This run uses the IHP SG13G2 PDK with a modified .lib file. The gates' delay, capacitance and power values were changed, so the results differ from those of the original IHP SG13G2. The other PDK files (.lef, .gds, wire RC) are unchanged.

==> config.mk <==
export PLATFORM = ihp-sg13g2
export DESIGN_NAME = serial_adder
export DESIGN_NICKNAME = d
export VERILOG_FILES = /design/src/rtl/serial_adder_pkg.sv /design/src/rtl/fa_bit.sv /design/src/rtl/half_adder.sv /design/src/rtl/serial_adder.sv
export SDC_FILE = /design/constraint.sdc
export NUM_CORES = 1
export LEC_CHECK = 0
export BUFFER_PORTS_ARGS = -buffer_cell sg13g2_buf_2
export CAP_MARGIN = 15
export CORE_MARGIN = 20
export CORE_UTILIZATION = 50
export DETAILED_ROUTE_END_ITERATION = 6
export LIB_FILES = /design/modified/sg13g2_stdcell_typ_1p20V_25C.lib
export PLACE_DENSITY = 0.76
export SLEW_MARGIN = 0
export SYNTH_ARGS = -nofsm -noshare
export SYNTH_HDL_FRONTEND = slang
export SYNTH_SLANG_ARGS = --single-unit
export TNS_END_PERCENT = 20
==> constraint.sdc <==
create_clock -name clk -period 2.1 [get_ports clk]
set_input_delay 0.105 -clock clk [delete_from_list [all_inputs] [get_ports clk]]
set_output_delay 0.105 -clock clk [all_outputs]
set_load 0.02 [all_outputs]
==> src/rtl/serial_adder_pkg.sv <==
//------------------------------------------------------------------------------
// Module   : serial_adder_pkg
// Brief    : Shared state encoding and default width for the bit-serial adder.
// Revision : 1.0 - initial release
//------------------------------------------------------------------------------
`default_nettype none

package serial_adder_pkg;

    localparam int DEFAULT_WIDTH = 8;

    // Encoding 2'd3 is unreachable and is handled as IDLE by the top.
    typedef enum logic [1:0] {
        IDLE = 2'd0,
        RUN  = 2'd1,
        DONE = 2'd2
    } state_e;

endpackage

`default_nettype wire

==> src/rtl/fa_bit.sv <==
//------------------------------------------------------------------------------
// Module   : fa_bit
// Brief    : Combinational 1-bit full adder built from two half adders.
// Revision : 1.0 - initial release
//------------------------------------------------------------------------------
`default_nettype none

module fa_bit (
    input  logic a_i,
    input  logic b_i,
    input  logic ci_i,
    output logic s_o,
    output logic co_o
);

    logic w_s0;
    logic w_c0;
    logic w_c1;

    half_adder u_ha0 (
        .a_i (a_i),
        .b_i (b_i),
        .s_o (w_s0),
        .c_o (w_c0)
    );

    half_adder u_ha1 (
        .a_i (w_s0),
        .b_i (ci_i),
        .s_o (s_o),
        .c_o (w_c1)
    );

    assign co_o = w_c0 | w_c1;

endmodule

`default_nettype wire

==> src/rtl/half_adder.sv <==
//------------------------------------------------------------------------------
// Module   : half_adder
// Brief    : Combinational 1-bit half adder.
// Revision : 1.0 - initial release
//------------------------------------------------------------------------------
`default_nettype none

module half_adder (
    input  logic a_i,
    input  logic b_i,
    output logic s_o,
    output logic c_o
);

    assign s_o = a_i ^ b_i;
    assign c_o = a_i & b_i;

endmodule

`default_nettype wire

==> src/rtl/serial_adder.sv <==
//------------------------------------------------------------------------------
// Module   : serial_adder
// Brief    : Bit-serial adder, LSB first, one full-adder cell reused WIDTH
//            cycles. Define SERIAL_ADDER_OVF_EN to add the signed-overflow port.
// Revision : 1.0 - initial release
//------------------------------------------------------------------------------
`default_nettype none

module serial_adder
    import serial_adder_pkg::*;
#(
    parameter int WIDTH = DEFAULT_WIDTH,
    parameter int CNT_W = $clog2(WIDTH + 1)
) (
    input  logic             clk,
    input  logic             rst_n,
    input  logic             start,
    input  logic [WIDTH-1:0] a,
    input  logic [WIDTH-1:0] b,
    input  logic             cin,
    output logic             busy,
    output logic             done,
    output logic [WIDTH-1:0] sum,
    output logic             cout
`ifdef SERIAL_ADDER_OVF_EN
    ,
    output logic             ovf
`endif
);

    localparam logic [CNT_W-1:0] C_LAST = CNT_W'(WIDTH - 1);

    state_e           state_q;
    logic [WIDTH-1:0] sha_q;
    logic [WIDTH-1:0] shb_q;
    logic [WIDTH-1:0] sum_q;
    logic [CNT_W-1:0] cnt_q;
    logic             carry_q;
    logic             cout_q;
    logic             busy_q;
    logic             done_q;
`ifdef SERIAL_ADDER_OVF_EN
    logic             ovf_q;
`endif

    logic             w_bit_s;
    logic             w_bit_co;
    logic             w_last;

    fa_bit u_fa (
        .a_i  (sha_q[0]),
        .b_i  (shb_q[0]),
        .ci_i (carry_q),
        .s_o  (w_bit_s),
        .co_o (w_bit_co)
    );

    assign w_last = (cnt_q == C_LAST);

    always_ff @(posedge clk or negedge rst_n) begin
        if (!rst_n) begin
            state_q <= IDLE;
            sha_q   <= '0;
            shb_q   <= '0;
            sum_q   <= '0;
            cnt_q   <= '0;
            carry_q <= 1'b0;
            cout_q  <= 1'b0;
            busy_q  <= 1'b0;
            done_q  <= 1'b0;
`ifdef SERIAL_ADDER_OVF_EN
            ovf_q   <= 1'b0;
`endif
        end else begin
            case (state_q)
                RUN: begin
                    sha_q   <= sha_q >> 1;
                    shb_q   <= shb_q >> 1;
                    sum_q   <= {w_bit_s, sum_q[WIDTH-1:1]};
                    carry_q <= w_bit_co;
                    cnt_q   <= cnt_q + CNT_W'(1);
                    if (w_last) begin
                        state_q <= DONE;
                        busy_q  <= 1'b0;
                        done_q  <= 1'b1;
                        cout_q  <= w_bit_co;
`ifdef SERIAL_ADDER_OVF_EN
                        // carry_q here is the carry into the MSB cell
                        ovf_q   <= carry_q ^ w_bit_co;
`endif
                    end
                end
                default: begin
                    // IDLE, DONE and the unreachable encoding all accept start
                    done_q <= 1'b0;
                    if (start) begin
                        state_q <= RUN;
                        busy_q  <= 1'b1;
                        sha_q   <= a;
                        shb_q   <= b;
                        carry_q <= cin;
                        cnt_q   <= '0;
                        sum_q   <= '0;
                        cout_q  <= 1'b0;
`ifdef SERIAL_ADDER_OVF_EN
                        ovf_q   <= 1'b0;
`endif
                    end else begin
                        state_q <= IDLE;
                    end
                end
            endcase
        end
    end

    assign busy = busy_q;
    assign done = done_q;
    assign sum  = sum_q;
    assign cout = cout_q;
`ifdef SERIAL_ADDER_OVF_EN
    assign ovf  = ovf_q;
`endif

endmodule

`default_nettype wire

==> ihp-sg13g2_excerpts/config.mk <==
# Excerpt of ihp-sg13g2/config.mk
# A value set with ?= is a default, which the design's own settings replace.
export DONT_USE_CELLS += \
sg13g2_lgcp_1 \
sg13g2_sighold \
sg13g2_slgcp_1 \
sg13g2_dfrbp_2
export MIN_ROUTING_LAYER    ?= Metal2
export MAX_ROUTING_LAYER    ?= Metal5
==> ihp-sg13g2_excerpts/tech.lef <==
# Excerpt of ihp-sg13g2/lef/sg13g2_tech.lef
LAYER Metal2
  TYPE ROUTING ;
  DIRECTION VERTICAL ;
  PITCH 0.48 ;
  WIDTH 0.20 ;
END Metal2
LAYER Metal3
  TYPE ROUTING ;
  DIRECTION HORIZONTAL ;
  PITCH 0.42 ;
  WIDTH 0.20 ;
END Metal3
LAYER Metal4
  TYPE ROUTING ;
  DIRECTION VERTICAL ;
  PITCH 0.48 ;
  WIDTH 0.20 ;
END Metal4
LAYER Metal5
  TYPE ROUTING ;
  DIRECTION HORIZONTAL ;
  PITCH 0.42 ;
  WIDTH 0.20 ;
END Metal5
# Excerpt of ihp-sg13g2/lef/sg13g2_stdcell.lef
SITE CoreSite
  CLASS CORE ;
  SIZE 0.48 BY 3.78 ;
END CoreSite
==> ihp-sg13g2_excerpts/setRC.tcl <==
# Excerpt of ihp-sg13g2/setRC.tcl
# kohm/um and pF/um, for estimates until the routed wires are extracted.
set_layer_rc -layer Metal2 -resistance 2.53519E-03 -capacitance 1.69121E-04
set_layer_rc -layer Metal3 -resistance 1.54329E-03 -capacitance 1.82832E-04
set_layer_rc -layer Metal4 -resistance 6.31424E-04 -capacitance 1.66454E-04
set_layer_rc -layer Metal5 -resistance 6.84051E-04 -capacitance 8.57431E-05
set_wire_rc -signal -resistance 2.07259E-03 -capacitance 1.73072E-04
set_wire_rc -clock -resistance 2.48603E-03 -capacitance 1.44812E-04
==> ihp-sg13g2_excerpts/modified/cells.lib <==
/* Modified .lib (not the original IHP SG13G2 values) */
/* An excerpt, not the whole library; the values are the modified ones that the flow read. Cells:
   for some kinds of gate, the type with the most instances after synthesis of the first run. Some
   cells of the worst setup path after synthesis of the first run are included. Some of that path's
   arcs have their delay table, with only the index points near the path's slews and loads. Of an
   arc's conditions, only those that set its delay on the path are kept. Further tables are
   examples, with their first few index points only. Other cells, attributes and tables are omitted.
   */
/* /design/modified/sg13g2_stdcell_typ_1p20V_25C.lib (modified) */
library (sg13g2_stdcell_typ_1p20V_25C) {
  delay_model : table_lookup;
  capacitive_load_unit (1,pf);
  leakage_power_unit : "1pW";
  time_unit : "1ns";
  voltage_unit : "1V";
  nom_voltage : 1.2;
  power_lut_template (POWER_7x7ds1) {
    variable_1 : input_transition_time;
    variable_2 : total_output_net_capacitance;
  }
  lu_table_template (TIMING_DELAY_7x7ds1) {
    variable_1 : input_net_transition;
    variable_2 : total_output_net_capacitance;
  }
  power_lut_template (passive_POWER_7x1ds1) {
    variable_1 : input_transition_time;
  }
  cell (sg13g2_a21oi_1) {
    area : 9.072;
    cell_leakage_power : 100.74;
    pin (Y) {
      direction : "output";
      function : "!((A1*A2)+B1)";
      timing () {
        related_pin : "A1";
        timing_sense : negative_unate;
        timing_type : combinational;
        cell_rise (TIMING_DELAY_7x7ds1) {
          index_1 ("0.0186, 0.0966");
          index_2 ("0.001, 0.0234");
          values ( \
            "0.0478484, 0.182277", \
            "0.0741008, 0.215385" \
          );
        }
      }
    }
    pin (A1) {
      direction : "input";
      capacitance : 0.00340573;
    }
    pin (A2) {
      direction : "input";
      capacitance : 0.00344592;
    }
    pin (B1) {
      direction : "input";
      capacitance : 0.00325247;
    }
  }
  cell (sg13g2_and2_1) {
    area : 9.072;
    cell_leakage_power : 141.738;
    pin (X) {
      direction : "output";
      function : "(A*B)";
      timing () {
        related_pin : "A";
        timing_sense : positive_unate;
        timing_type : combinational;
        cell_rise (TIMING_DELAY_7x7ds1) {
          index_1 ("0.0186, 0.0966");
          index_2 ("0.001, 0.0234, 0.039");
          values ( \
            "0.0444193, 0.0905049, 0.119786", \
            "0.0659864, 0.112724, 0.141954" \
          );
        }
      }
    }
    pin (A) {
      direction : "input";
      capacitance : 0.00269511;
    }
    pin (B) {
      direction : "input";
      capacitance : 0.00268829;
    }
  }
  cell (sg13g2_buf_2) {
    area : 9.072;
    cell_leakage_power : 232.378;
    pin (X) {
      direction : "output";
      function : "A";
    }
    pin (A) {
      direction : "input";
      capacitance : 0.00327407;
    }
  }
  cell (sg13g2_buf_4) {
    area : 14.5152;
    pin (X) {
      direction : "output";
      function : "A";
      timing () {
        related_pin : "A";
        timing_sense : positive_unate;
        timing_type : combinational;
        cell_fall (TIMING_DELAY_7x7ds1) {
          index_1 ("0.0186, 0.0966");
          index_2 ("0.001, 0.0936");
          values ( \
            "0.0505801, 0.102583", \
            "0.0808745, 0.133695" \
          );
        }
      }
    }
    pin (A) {
      direction : "input";
      capacitance : 0.00462769;
    }
  }
  cell (sg13g2_dfrbpq_1) {
    area : 48.9888;
    cell_leakage_power : 525.831;
    pin (Q) {
      direction : "output";
      function : "IQ";
      timing () {
        related_pin : "CLK";
        timing_sense : non_unate;
        timing_type : rising_edge;
        cell_fall (TIMING_DELAY_7x7ds1) {
          index_1 ("0.0186, 0.0966");
          index_2 ("0.0234, 0.039");
          values ( \
            "0.23003, 0.268104", \
            "0.271538, 0.309763" \
          );
        }
      }
    }
    pin (CLK) {
      direction : "input";
      capacitance : 0.00282507;
      internal_power () {
        rise_power (passive_POWER_7x1ds1) {
          index_1 ("0.0186, 0.0966, 0.174");
          values ( \
            "0.0185586, 0.0179096, 0.017954" \
          );
        }
      }
    }
    pin (D) {
      direction : "input";
      capacitance : 0.00144801;
    }
    pin (RESET_B) {
      direction : "input";
      capacitance : 0.00518839;
    }
    ff (IQ,IQN) {
      clear : "RESET_B'";
      clocked_on : "CLK";
      next_state : "D";
    }
  }
  cell (sg13g2_inv_1) {
    area : 5.4432;
    cell_leakage_power : 57.9629;
    pin (Y) {
      direction : "output";
      function : "!(A)";
      timing () {
        related_pin : "A";
        timing_sense : negative_unate;
        timing_type : combinational;
        cell_rise (TIMING_DELAY_7x7ds1) {
          index_1 ("0.0186, 0.0966, 0.174");
          index_2 ("0.001, 0.0234");
          values ( \
            "0.0189195, 0.0781051", \
            "0.0366467, 0.117189", \
            "0.0455026, 0.148148" \
          );
        }
      }
    }
    pin (A) {
      direction : "input";
      capacitance : 0.00355564;
    }
  }
  cell (sg13g2_mux2_1) {
    area : 18.144;
    cell_leakage_power : 332.558;
    pin (X) {
      direction : "output";
      function : "(!S*A0)+(S*A1)";
      timing () {
        related_pin : "S";
        timing_sense : negative_unate;
        timing_type : combinational;
        when : "(A0 * !A1)";
        cell_fall (TIMING_DELAY_7x7ds1) {
          index_1 ("0.0186, 0.0966, 0.174");
          index_2 ("0.001, 0.0234, 0.039");
          values ( \
            "0.152468, 0.225152, 0.264892", \
            "0.189191, 0.261797, 0.301671", \
            "0.212593, 0.285068, 0.325106" \
          );
        }
      }
    }
    pin (A0) {
      direction : "input";
      capacitance : 0.00258591;
    }
    pin (A1) {
      direction : "input";
      capacitance : 0.00268269;
    }
    pin (S) {
      direction : "input";
      capacitance : 0.00469679;
    }
  }
  cell (sg13g2_nand2_1) {
    area : 7.2576;
    cell_leakage_power : 132.43;
    pin (Y) {
      direction : "output";
      function : "!(A*B)";
      internal_power () {
        related_pin : "B";
        rise_power (POWER_7x7ds1) {
          index_1 ("0.0186, 0.0966, 0.174");
          index_2 ("0.001, 0.0234");
          values ( \
            "0.0031074, 0.00334243", \
            "0.00286439, 0.00312558", \
            "0.00304971, 0.00302734" \
          );
        }
      }
    }
    pin (A) {
      direction : "input";
      capacitance : 0.00274163;
    }
    pin (B) {
      direction : "input";
      capacitance : 0.00282921;
    }
  }
  cell (sg13g2_nand2b_1) {
    area : 9.072;
    pin (Y) {
      direction : "output";
      function : "!(!A_N*B)";
      timing () {
        related_pin : "A_N";
        timing_sense : positive_unate;
        timing_type : combinational;
        cell_fall (TIMING_DELAY_7x7ds1) {
          index_1 ("0.0186, 0.0966");
          index_2 ("0.001, 0.0234, 0.039");
          values ( \
            "0.0570118, 0.144404, 0.202716", \
            "0.0863209, 0.174253, 0.232705" \
          );
        }
      }
    }
    pin (A_N) {
      direction : "input";
      capacitance : 0.00213007;
    }
    pin (B) {
      direction : "input";
      capacitance : 0.0028741;
    }
  }
  cell (sg13g2_nor2_1) {
    area : 7.2576;
    cell_leakage_power : 80.4358;
    pin (Y) {
      direction : "output";
      function : "!(A+B)";
    }
    pin (A) {
      direction : "input";
      capacitance : 0.00316231;
    }
    pin (B) {
      direction : "input";
      capacitance : 0.00303582;
    }
  }
  cell (sg13g2_nor3_2) {
    area : 16.3296;
    pin (Y) {
      direction : "output";
      function : "!(A+B+C)";
      timing () {
        related_pin : "B";
        timing_sense : negative_unate;
        timing_type : combinational;
        cell_rise (TIMING_DELAY_7x7ds1) {
          index_1 ("0.0186, 0.0966");
          index_2 ("0.001, 0.0468, 0.078");
          values ( \
            "0.0504641, 0.210128, 0.317183", \
            "0.06961, 0.232821, 0.340298" \
          );
        }
      }
    }
    pin (A) {
      direction : "input";
      capacitance : 0.00599008;
    }
    pin (B) {
      direction : "input";
      capacitance : 0.00598187;
    }
    pin (C) {
      direction : "input";
      capacitance : 0.00579472;
    }
  }
  cell (sg13g2_o21ai_1) {
    area : 9.072;
    cell_leakage_power : 164.632;
    pin (Y) {
      direction : "output";
      function : "!((A1+A2)*B1)";
      timing () {
        related_pin : "A1";
        timing_sense : negative_unate;
        timing_type : combinational;
        cell_rise (TIMING_DELAY_7x7ds1) {
          index_1 ("0.0186, 0.0966");
          index_2 ("0.001, 0.0234");
          values ( \
            "0.0621626, 0.207973", \
            "0.0886739, 0.23811" \
          );
        }
      }
      internal_power () {
        related_pin : "B1";
        rise_power (POWER_7x7ds1) {
          index_1 ("0.0186, 0.0966, 0.174");
          index_2 ("0.001, 0.0234, 0.039");
          values ( \
            "0.0019678, 0.00256453, 0.00255567", \
            "0.00178959, 0.00229028, 0.00233556", \
            "0.00196188, 0.0021222, 0.00228064" \
          );
        }
      }
    }
    pin (A1) {
      direction : "input";
      capacitance : 0.00286582;
    }
    pin (A2) {
      direction : "input";
      capacitance : 0.00283951;
    }
    pin (B1) {
      direction : "input";
      capacitance : 0.00272819;
    }
  }
  cell (sg13g2_xor2_1) {
    area : 14.5152;
    cell_leakage_power : 240.262;
    pin (X) {
      direction : "output";
      function : "(A^B)";
      timing () {
        related_pin : "A";
        timing_sense : non_unate;
        timing_type : combinational;
        cell_rise (TIMING_DELAY_7x7ds1) {
          index_1 ("0.0186, 0.0966, 0.174");
          index_2 ("0.001, 0.0234");
          values ( \
            "0.0610752, 0.198294", \
            "0.0908332, 0.232718", \
            "0.109044, 0.261695" \
          );
        }
      }
    }
    pin (A) {
      direction : "input";
      capacitance : 0.00528565;
    }
    pin (B) {
      direction : "input";
      capacitance : 0.00472476;
    }
  }
}
(results with the modified .lib)
# == The excerpt's cells in the synthesized netlist of the first run ==
# synth_cell_usage
lib_cell,n,area_um2
nand2_1,34,246.8
dfrbpq_1,33,1616.6
o21ai_1,24,217.7
a21oi_1,20,181.4
and2_1,14,127.0
buf_2,6,54.4
mux2_1,4,72.6
nor2_1,4,29.0
inv_1,3,16.3
xor2_1,2,29.0
nor3_2,1,16.3
buf_4,1,14.5
nand2b_1,1,9.1
types not in the excerpt (6),11,125.2
total,158,2756.1

# == Slew, load and delay along the worst setup path after synthesis of the first run ==
# Ideal clock, no wire load.
# synth_path_start
kind,reg-to-reg
launch_clock_arrival_ns,0.0000
# synth_arcs
lib_cell,arc,edges,input_transition_ns,output_load_pF,cell_delay_ns,t_out_ns
dfrbpq_1,CLK -> Q,rise -> fall,0.0000,0.0251,0.2242,0.2242
nand2b_1,A_N -> Y,fall -> fall,0.0920,0.0044,0.0981,0.3223
buf_4,A -> X,fall -> fall,0.0389,0.0324,0.0762,0.3984
nor3_2,B -> Y,fall -> rise,0.0322,0.0153,0.1040,0.5024
mux2_1,S -> X,rise -> fall,0.1082,0.0015,0.1942,0.6966
# synth_capture
t_arrival_ns,0.6966
t_required_ns,1.9647
setup_slack_ns,1.2681

(results with the modified .lib)
==> reports/metrics.yaml, run 1 <==
floorplanning:
  n_tap_cell: 0
  dieArea_um2: 13100
  pin_count: 31
  initial_core_util: 0.548
  die_h_um: 114
  core_area_um2: 5030
  rows: 18
  die_x_um: 114
worst_setup_path:
  crit_path_end_kind: "register"
  start_kind: "register"
  crit_arrival_ps: 1040
  worstPathCellList: "nor2b_1, buf_1, buf_1, buf_1, nand2_1, o21ai_1"
  crit_fanout: 8
  required_ps: 2140
  cp_slowest_cell: "dfrbpq_1"
  cpLargestDelayFamily: "buffers and inverters"
  max_stage_delay_ps: 200
  path_common_cell: "buf_1"
  setup.worst_path.class: "register to register"
  worst-path-buf-inv: 3
timing:
  clock.fmax_mhz: 1000
  maxSlewHeadroom: 0.924
  fin_crit_ps: 996
  clock_skew_ps: 2.55
  worst_slew_pin_slew_ps: 189
  fin_tns_setup_ps: 0
  fanout_violations: 0
  post-route-period-util: 0.474
  rsz0062_at_grt: "false"
  finalWorstSetupSlack_ps: 1100
  drv_slew: 0
  setup_viol: 0
  hold_viol: 0
run_status:
  status: "finished clean"
grt:
  grt.overflow.total: 0
  grtUsageTotal: 0.0548
  grt_pass1_vias: 1230
  antenna_found_initial: 0
  grt_pass1_wl_mm: 7.53
  grt_max_degree: 9
cts:
  numClockSinks: 33
  numCtsBuffers: 9
  postCtsSetupBuffers: 0
  cts_tree: "built"
  ctsResizeCount: 0
  htree_levels: 3
  clk_pin_slew_ps: 30
  ctsLongestPathBuffers: 2
  postCtsHoldBufs: 0
  insertion_delay_ps: 180
  clockRootBuffer: "buf_4"
pwr:
  power_leakage_nw: 122
  power_density_nw_per_um2: 985
  ir_worst_vdd_v: 0.0107
routing:
  firstDrtPassIters: 4
  wire_per_inst_um: 21.9
  drcViolationCount: 0
  vias: 1218
  viasPerCell: 5.75
  totalWireLength_mm: 4.65
  drt_iter0_markers: 40
  ant_nets: 0
finish:
  drive_above_1_share: 0.198
  fin_nets: 227
  final_util: 0.646
  fin_cells: 212
  area_growth_pct: 17.9
  n_antenna_cell: 0
  fin_area_um2: 3250
run:
  maxCapViolations: 0
logic_synthesis:
  yosys.area.top_type_share: 0.587
  yosys.area_share.simple: 0.169
  yosysMostFrequentCell: "nand2_1"
  synth.area.top_cells: "dfrbpq_1, nand2_1, o21ai_1"
  synth_mux_area_frac: 0.0408
  ys_seq_area_frac: 0.587
  synth_comb_area_leader: "simple AND/OR/NAND/NOR gates"
  yosys_register_bits: 33
  synth_compound_area_frac: 0.149
  ys.flop_type: "dfrbpq_1"
  synth_cells: 158
  syn_area_per_cell_um2: 17.4
  syn-num-nets: 178
  yosys.area.top_type: "dfrbpq_1"
  synth-xor-area-share: 0.0158
  synth.distinct_cells: 19
  synth_area_um2: 2760
  yosysWarnings: 1
  synth_common_cells: "nand2_1, dfrbpq_1, o21ai_1"
worst_hold_path:
  hold_path_class: "primary input to register"
place:
  place_congestion: 0.498
  dpl-instance-area_um2: 3070
  portBuffers: 30
  dp_hpwl_mm: 3.57
  pre_cts_slack_ps: 1130
  place_inst: 196
==> sequential cells by signal, indices dropped and copies added, names as in the netlist <==
register  flops
sum           8
busy          1
done          1
carry_q       1
cnt_q         4
cout          1
state_q       1
shb_q         8
sha_q         8
==> tightest hold or removal path, cell delays in order <==
cell	delay [ps]
buf_2	40
nand2_1	30
a21oi_1	60
==> kinds of logic after synthesis <==
kind of cell / count (synthesis)
compound gates: 45
buf+inv: 13
simple gates: 58
flops: 33
mux: 6
xor+xnor: 3
==> metrics by stage <==
step / hold slack [ps] / power (mW)
3_5_place_dp: 285 / 2.81
6_report: 96.3 / 3.20
3_3_place_gp: 272 / 2.79
2_1_floorplan: 212 / 2.63
5_1_grt: 91.6 / 3.33
4_1_cts: 88.8 / 3.22
==> routing by layer <==
layer   up-vias  wire, µm  share of wire  global-route usage
Metal2      541      2440           0.52               0.133
Metal3       20      2130           0.46              0.0909
Metal4        0        76          0.016                   0
Metal1      657         -              -                   -
Metal5        -         0              0                   0
==> layout by cell type, fill, tap and decap left out <==
master / instances
and2_1: 14
buf_1: 25
nand2_1: 34
nor3_2: 1
inv_1: 3
nand2b_1: 1
buf_4: 9
xor2_1: 2
mux2_2: 2
nor2b_1: 1
mux2_1: 4
nor2_1: 4
nand3_1: 3
buf_2: 30
o21ai_1: 24
a21o_1: 1
dfrbpq_1: 33
a21oi_1: 20
xnor2_1: 1
==> worst paths after layout <==
| path | startpoint | endpoint | slack (ps) | depth (start not counted) |
|---|---|---|---|---|
| worst min register to register | shb_q[4] | shb_q[3] | 300 | 2 |
| worst max-delay path | state_q[0] | sum[2] | 1100 | 6 |
| worst min-delay path | a[7] | sha_q[7] | 100 | 3 |
| worst max register to register | state_q[0] | sum[2] | 1100 | 6 |
| max in group asynchronous | rst_n | sum[7] | 1530 | 3 |
| min in group asynchronous | rst_n | sha_q[5] | 120 | 1 |
==> power breakdown <==
group | switching, mW | internal (mW) | total [mW]
combinational | 0.308 | 0.321 | 0.629
sequential | 0.112 | 2.06 | 2.17
clock | 0.160 | 0.245 | 0.405
==> cell type report <==
cell class,count,area (µm²)
flip-flops and latches,33,1620
repair buffers,48,403
inverters,3,16.3
clock buffers,16,181
fillers,262,1780
multi-input cells,112,1030
Power figures use the tool's default switching activity.
==> run 2: changes to the inputs <==
- clock period: 2.1 -> 1 ns (I/O delays scaled with it)
(results with the modified .lib)
==> run 2 against run 1 <==
Against the previous run: cell area increased by 1.2%; register-to-register slack worse by 980 ps; combinational power is 110% higher; clock power increased by 110%; sequential share of layout area shrank 0.60 points; flip-flop and latch count stayed put; die area unchanged; global-route usage up 0.11 points; count of clock-buffer cells in the layout did not move; cell count up 1.4%; critical path type unchanged; largest cell class unchanged.
==> reports/metrics.yaml, run 2 (synthesis gave the netlist of run 1 again) <==
run_status:
  status: "finished clean"
timing:
  fanout_violations: 0  # unchanged
  maxSlewHeadroom: 0.924  # about the same
  fin_crit_ps: 872  # -123 ps
  drv_slew: 0  # unchanged
  fin_tns_setup_ps: 0  # unchanged
  worst_slew_pin_slew_ps: 191  # +1.80 ps
  hold_slack_ps: 42.4  # -53.9 ps
  rsz0062_at_grt: "false"
  post-route-period-util: 0.872  # +0.398
  hold_viol: 0  # unchanged
  setup_viol: 0  # unchanged
  clock.fmax_mhz: 1150  # +14%
  clock_skew_ps: 2.41  # -0.141 ps
grt:
  grtUsageTotal: 0.0558  # +0.00106
  grt_pass1_wl_mm: 7.93  # +5.3%
  antenna_found_initial: 0  # unchanged
  grt.overflow.total: 0  # unchanged
  grt_pass1_vias: 1257  # +2.2%
  grt_max_degree: 9  # unchanged
cts:
  postCtsHoldBufs: 0  # unchanged
  htree_levels: 3  # unchanged
  numClockSinks: 33  # unchanged
  ctsResizeCount: 0  # unchanged
  postCtsSetupBuffers: 0  # unchanged
  ctsLongestPathBuffers: 2  # unchanged
  clockRootBuffer: "buf_4"
  cts_tree: "built"
  insertion_delay_ps: 180  # about the same
  clk_pin_slew_ps: 30  # about the same
  numCtsBuffers: 9  # unchanged
finish:
  final_util: 0.654  # +0.00794
  n_antenna_cell: 0  # unchanged
  final_common_cell: "nand2_1"
  fin_cells: 215  # +1.4%
  layout_common_cells: "nand2_1, dfrbpq_1, buf_2"
  drive_above_1_share: 0.205  # +0.00654
  fin_nets: 230  # +1.3%
  area_growth_pct: 19.4
routing:
  vias: 1206  # -0.99%
  wl_metal3_mm: 2.18  # +2.1%
  drt_iter0_markers: 50  # +25%
  ant_nets: 0  # unchanged
  totalWireLength_mm: 4.84  # +4.1%
  viasPerCell: 5.61  # -2.4%
  drcViolationCount: 0  # unchanged
  firstDrtPassIters: 4  # unchanged
  wire_per_inst_um: 22.5  # +2.6%
  wl_metal2_mm: 2.53  # +3.8%
  wl_metal4_um: 128  # +68%
worst_setup_path:
  crit_fanout: 8  # unchanged
  path_common_cell: "buf_1"
  crit_path_end_kind: "register"
  worstPathCellList: "nor2b_1, buf_1, buf_1, nand2_1, o21ai_1"
  crit_arrival_ps: 900  # -140 ps
  setup.worst_path.class: "register to register"
  required_ps: 1030  # -1110 ps
  cp_slowest_cell: "dfrbpq_1"
  start_kind: "register"
  max_stage_delay_ps: 200  # about the same
floorplanning:
  core_area_um2: 5030  # unchanged
  pin_count: 31  # unchanged
  n_tap_cell: 0  # unchanged
  dieArea_um2: 13100  # unchanged
  rows: 18  # unchanged
  die_h_um: 114  # unchanged
  initial_core_util: 0.548  # unchanged
  die_x_um: 114  # unchanged
place:
  portBuffers: 30  # unchanged
  place_congestion: 0.505  # +1.3%
  dp_hpwl_mm: 3.80  # +6.5%
  place_inst: 199  # +1.5%
worst_hold_path:
  hold_path_class: "primary input to register"
pwr:
  power_density_nw_per_um2: 2050  # +110%
  power_leakage_nw: 122  # -0.62%
  ir_worst_vdd_v: 0.0138  # +29%
run:
  maxCapViolations: 0  # unchanged
-- run 2: stage by stage --
step                worst slack, ps  instance area, µm²  total power, mW
floorplan                       168                2760             5.52
global placement                141                3110             5.87
detailed placement              126                3110             5.93
CTS                             117                3290             6.78
global route                   54.4                3290             7.01
finish                          128                3290             6.75
-- run 2: worst max-delay path: cells and delay by family, from the launching register on --
family / cells / cell delay [ps]
buf+inv: 2 / 280
compound gates: 1 / 50
simple gates: 2 / 190
flops: 1 / 200
-- run 2: path summary, 6_finish.rpt --
check | start | to | slack [ps] | cells past startpoint
worst max register to register | state_q[0] | shb_q[1] | 130 | 5
max in group asynchronous | rst_n | cnt_q[1] | 660 | 2
min in group asynchronous | rst_n | sha_q[6] | 80 | 1
worst min register to register | sha_q[2] | sha_q[1] | 300 | 2
worst min-delay path | a[7] | sha_q[7] | 40 | 3
worst max-delay path | state_q[0] | shb_q[1] | 130 | 5
-- run 2: per-layer routing --
layer   vias up  global-route usage  share of wire
Metal4        0                   0          0.026
Metal3       18              0.0855           0.45
Metal1      661                   -              -
Metal2      527               0.145           0.52
Metal5        -                   0              0
-- run 2: where the power goes --
part	switching (mW)	total (mW)	internal, mW
sequential	0.233	4.55	4.32
combinational	0.657	1.34	0.681
clock	0.343	0.858	0.515
total	1.23	6.75	5.51
-- run 2: cell type report --
class,instances,area [µm²]
clock buffer,16,181
fill,252,1740
inverter,3,16.3
sequential,33,1620
timing repair buffer,51,443
multi-input combinational,112,1030
==> run 3: changes to the inputs <==
- CORE_UTILIZATION: 50 -> 49
- PLACE_DENSITY: 0.76 -> 0.78
- SYNTH_HIERARCHICAL: default -> 1
- clock period: 1 -> 0.8 ns (I/O delays scaled with it)
(results with the modified .lib)
==> run 3 against run 2 <==
Against the previous run: area after synthesis fell by 0.33%; routed wire length fell by 3.1%; critical path type unchanged; first-iteration DRC count fell by 4.0%; non-clock buffer count rose by 1; global-route usage fell by 0.18 points; synthesized cell count rose by 0.63%; utilization fell by 3.0 points; critical endpoint is now cout; sequential power rose by 25%; via count fell by 0.41%.
==> reports/metrics.yaml, run 3 <==
floorplanning:
  die_x_um: 115  # +0.55%
  core_area_um2: 5340  # +6.2%
  pin_count: 31  # unchanged
  initial_core_util: 0.514  # -0.0339
  die_h_um: 115  # +0.55%
  dieArea_um2: 13200  # +1.1%
  rows: 19  # +1
  n_tap_cell: 0  # unchanged
finish:
  area.sequential_um2: 1620  # +0.22%
  fill_cells: 269  # +6.7%
  multi_input_comb_area_um2: 1050  # +1.4%
  fin_cells: 218  # +1.4%
  final_util: 0.624  # -0.0303
  area_growth_pct: 21.3
  n_antenna_cell: 0  # unchanged
  fin_nets: 233  # +1.3%
  layout_common_cells: "nand2_1, buf_2, dfrbpq_1"
  drive_above_1_share: 0.243  # +0.0385
  final_common_cell: "nand2_1"
grt:
  antenna_found_initial: 0  # unchanged
  grtUsageTotal: 0.0541  # -0.00176
  grt_max_degree: 9  # unchanged
  grt_pass1_vias: 1282  # +2.0%
  grt_pass1_wl_mm: 7.54  # -4.9%
  grt.overflow.total: 0  # unchanged
worst_setup_path:
  r2r_start: "done"
  crit_fanout: 6  # -2
  start_kind: "register"
  r2r_setup_slack_ps: 30  # -100 ps
  required_ps: 850  # -180 ps
  crit_path_end_kind: "register"
  worstPathCellList: "nand2b_2, nor3_2, mux2_1"
  reg2reg_to: "cout"
  reg2reg_depth: 3  # -2
  startpoint: "done"
  max_stage_delay_ps: 210  # about the same
  crit_arrival_ps: 820  # -80 ps
  cp-endpoint: "cout"
  cp_slowest_cell: "dfrbpq_2"
  setup.worst_path.class: "register to register"
timing:
  finalWorstSetupSlack_ps: 29.6  # -97.9 ps
  fin_crit_ps: 770  # -102 ps
  clock_skew_ps: 2.90  # +0.490 ps
  rsz0062_at_grt: "true"
  hold_slack_ps: 22.7  # -19.7 ps
  fanout_violations: 0  # unchanged
  clock.fmax_mhz: 1300  # +13%
  setup_viol: 0  # unchanged
  maxSlewHeadroom: 0.929  # +0.00572
  drv_slew: 0  # unchanged
  worst_slew_pin_slew_ps: 177  # -14.3 ps
  post-route-period-util: 0.963  # +0.0905
  hold_viol: 0  # unchanged
logic_synthesis:
  synth_area_um2: 2750  # -0.33%
  yosysMostFrequentCell: "nand2_1"
  synth.area.top_cells: "dfrbpq_1, nand2_1, o21ai_1"
  synth_common_cells: "nand2_1, dfrbpq_1, o21ai_1"
  yosys.area.top_type: "dfrbpq_1"
  ys.flop_type: "dfrbpq_1"
  yosysWarnings: 6  # +5
  syn_area_per_cell_um2: 17.3  # -0.96%
  synth_cells: 159  # +0.63%
  syn-num-nets: 179  # +0.56%
  yosys_register_bits: 33  # unchanged
  yosys.area.top_type_share: 0.589  # +0.00194
  ys_seq_area_frac: 0.589  # +0.00194
  synth.distinct_cells: 19  # unchanged
pwr:
  finalPower_mw: 8.67  # +29%
  power_density_nw_per_um2: 2600  # +27%
  ir_worst_vdd_v: 0.0140  # +1.4%
  power_leakage_nw: 139  # +14%
routing:
  wire_per_inst_um: 21.5  # -4.4%
  totalWireLength_mm: 4.69  # -3.1%
  drcViolationCount: 0  # unchanged
  vias: 1201  # -0.41%
  firstDrtPassIters: 4  # unchanged
  ant_nets: 0  # unchanged
  drt_iter0_markers: 48  # -4.0%
  viasPerCell: 5.51  # -1.8%
place:
  place_congestion: 0.509  # +0.77%
  dp_hpwl_mm: 3.63  # -4.4%
  place_inst: 202  # +1.5%
  pre_cts_slack_ps: 35.6  # -90.5 ps
  portBuffers: 30  # unchanged
cts:
  htree_levels: 3  # unchanged
  ctsLongestPathBuffers: 2  # unchanged
  cts_tree: "built"
  numClockSinks: 33  # unchanged
  numCtsBuffers: 9  # unchanged
  clockRootBuffer: "buf_4"
  postCtsSetupBuffers: 0  # unchanged
  clk_pin_slew_ps: 30  # about the same
  insertion_delay_ps: 180  # about the same
run:
  maxCapViolations: 0  # unchanged
worst_hold_path:
  hold_path_class: "primary input to register"
run_status:
  status: "finished clean"
[run 3: metrics by stage]
stage / setup TNS, ps / instance area [µm²]
2_1_floorplan: 0 / 2750
3_3_place_gp: 0 / 3130
3_5_place_dp: 0 / 3130
4_1_cts: 0 / 3310
5_1_grt: -20.3 / 3330
6_report: 0 / 3330
[run 3: power breakdown]
group / switching, mW / internal [mW] / total (mW)
Clock: 0.422 / 0.644 / 1.07
Sequential: 0.255 / 5.43 / 5.68
Combinational: 0.902 / 1.02 / 1.93
Total: 1.58 / 7.09 / 8.67
[run 3: worst max-delay path: cells and delay by family (launching register included)]
kind	cells	cell delay, ps
and+or+nand+nor	2	240
DFF	1	210
muxes	1	190
[run 3: cell type report]
cell class | count | share of cell area
timing repair buffer | 52 | 0.142
sequential | 33 | 0.486
inverter | 2 | 0.00381
multi-input combinational | 115 | 0.314
clock buffer | 16 | 0.0544
[run 3: timing repair]
action,in CTS,in global routing
setup endpoints to repair,0,9
hold buffers,0,0
gates resized for setup,0,6
[run 3: worst min-delay path by stage]
stage	start	endpoint	slack, ps	cells after the start
finish	b[7]	shb_q[7]	20	3
global route	b[7]	shb_q[7]	20	3
global placement	a[7]	sha_q[7]	210	3
CTS	b[7]	shb_q[7]	20	3
detailed placement	b[7]	shb_q[7]	210	3
floorplan	rst_n	busy	150	0
[run 3: per-layer routing]
| metal | vias up | track usage | routed length [µm] |
|---|---|---|---|
| Metal4 | 0 | 0 | 68 |
| Metal5 | - | 0 | 0 |
| Metal2 | 523 | 0.141 | 2560 |
| Metal1 | 666 | - | - |
| Metal3 | 12 | 0.0826 | 2060 |
[run 3: cells by family after synthesis]
family,Yosys count,synth area share
AND/OR/NAND/NOR,62,0.185
AO/OA/AOI/OAI,46,0.153
flip-flops,33,0.589
buffers and inverters,11,0.0304
multiplexers,4,0.0271
XOR/XNOR,3,0.0159
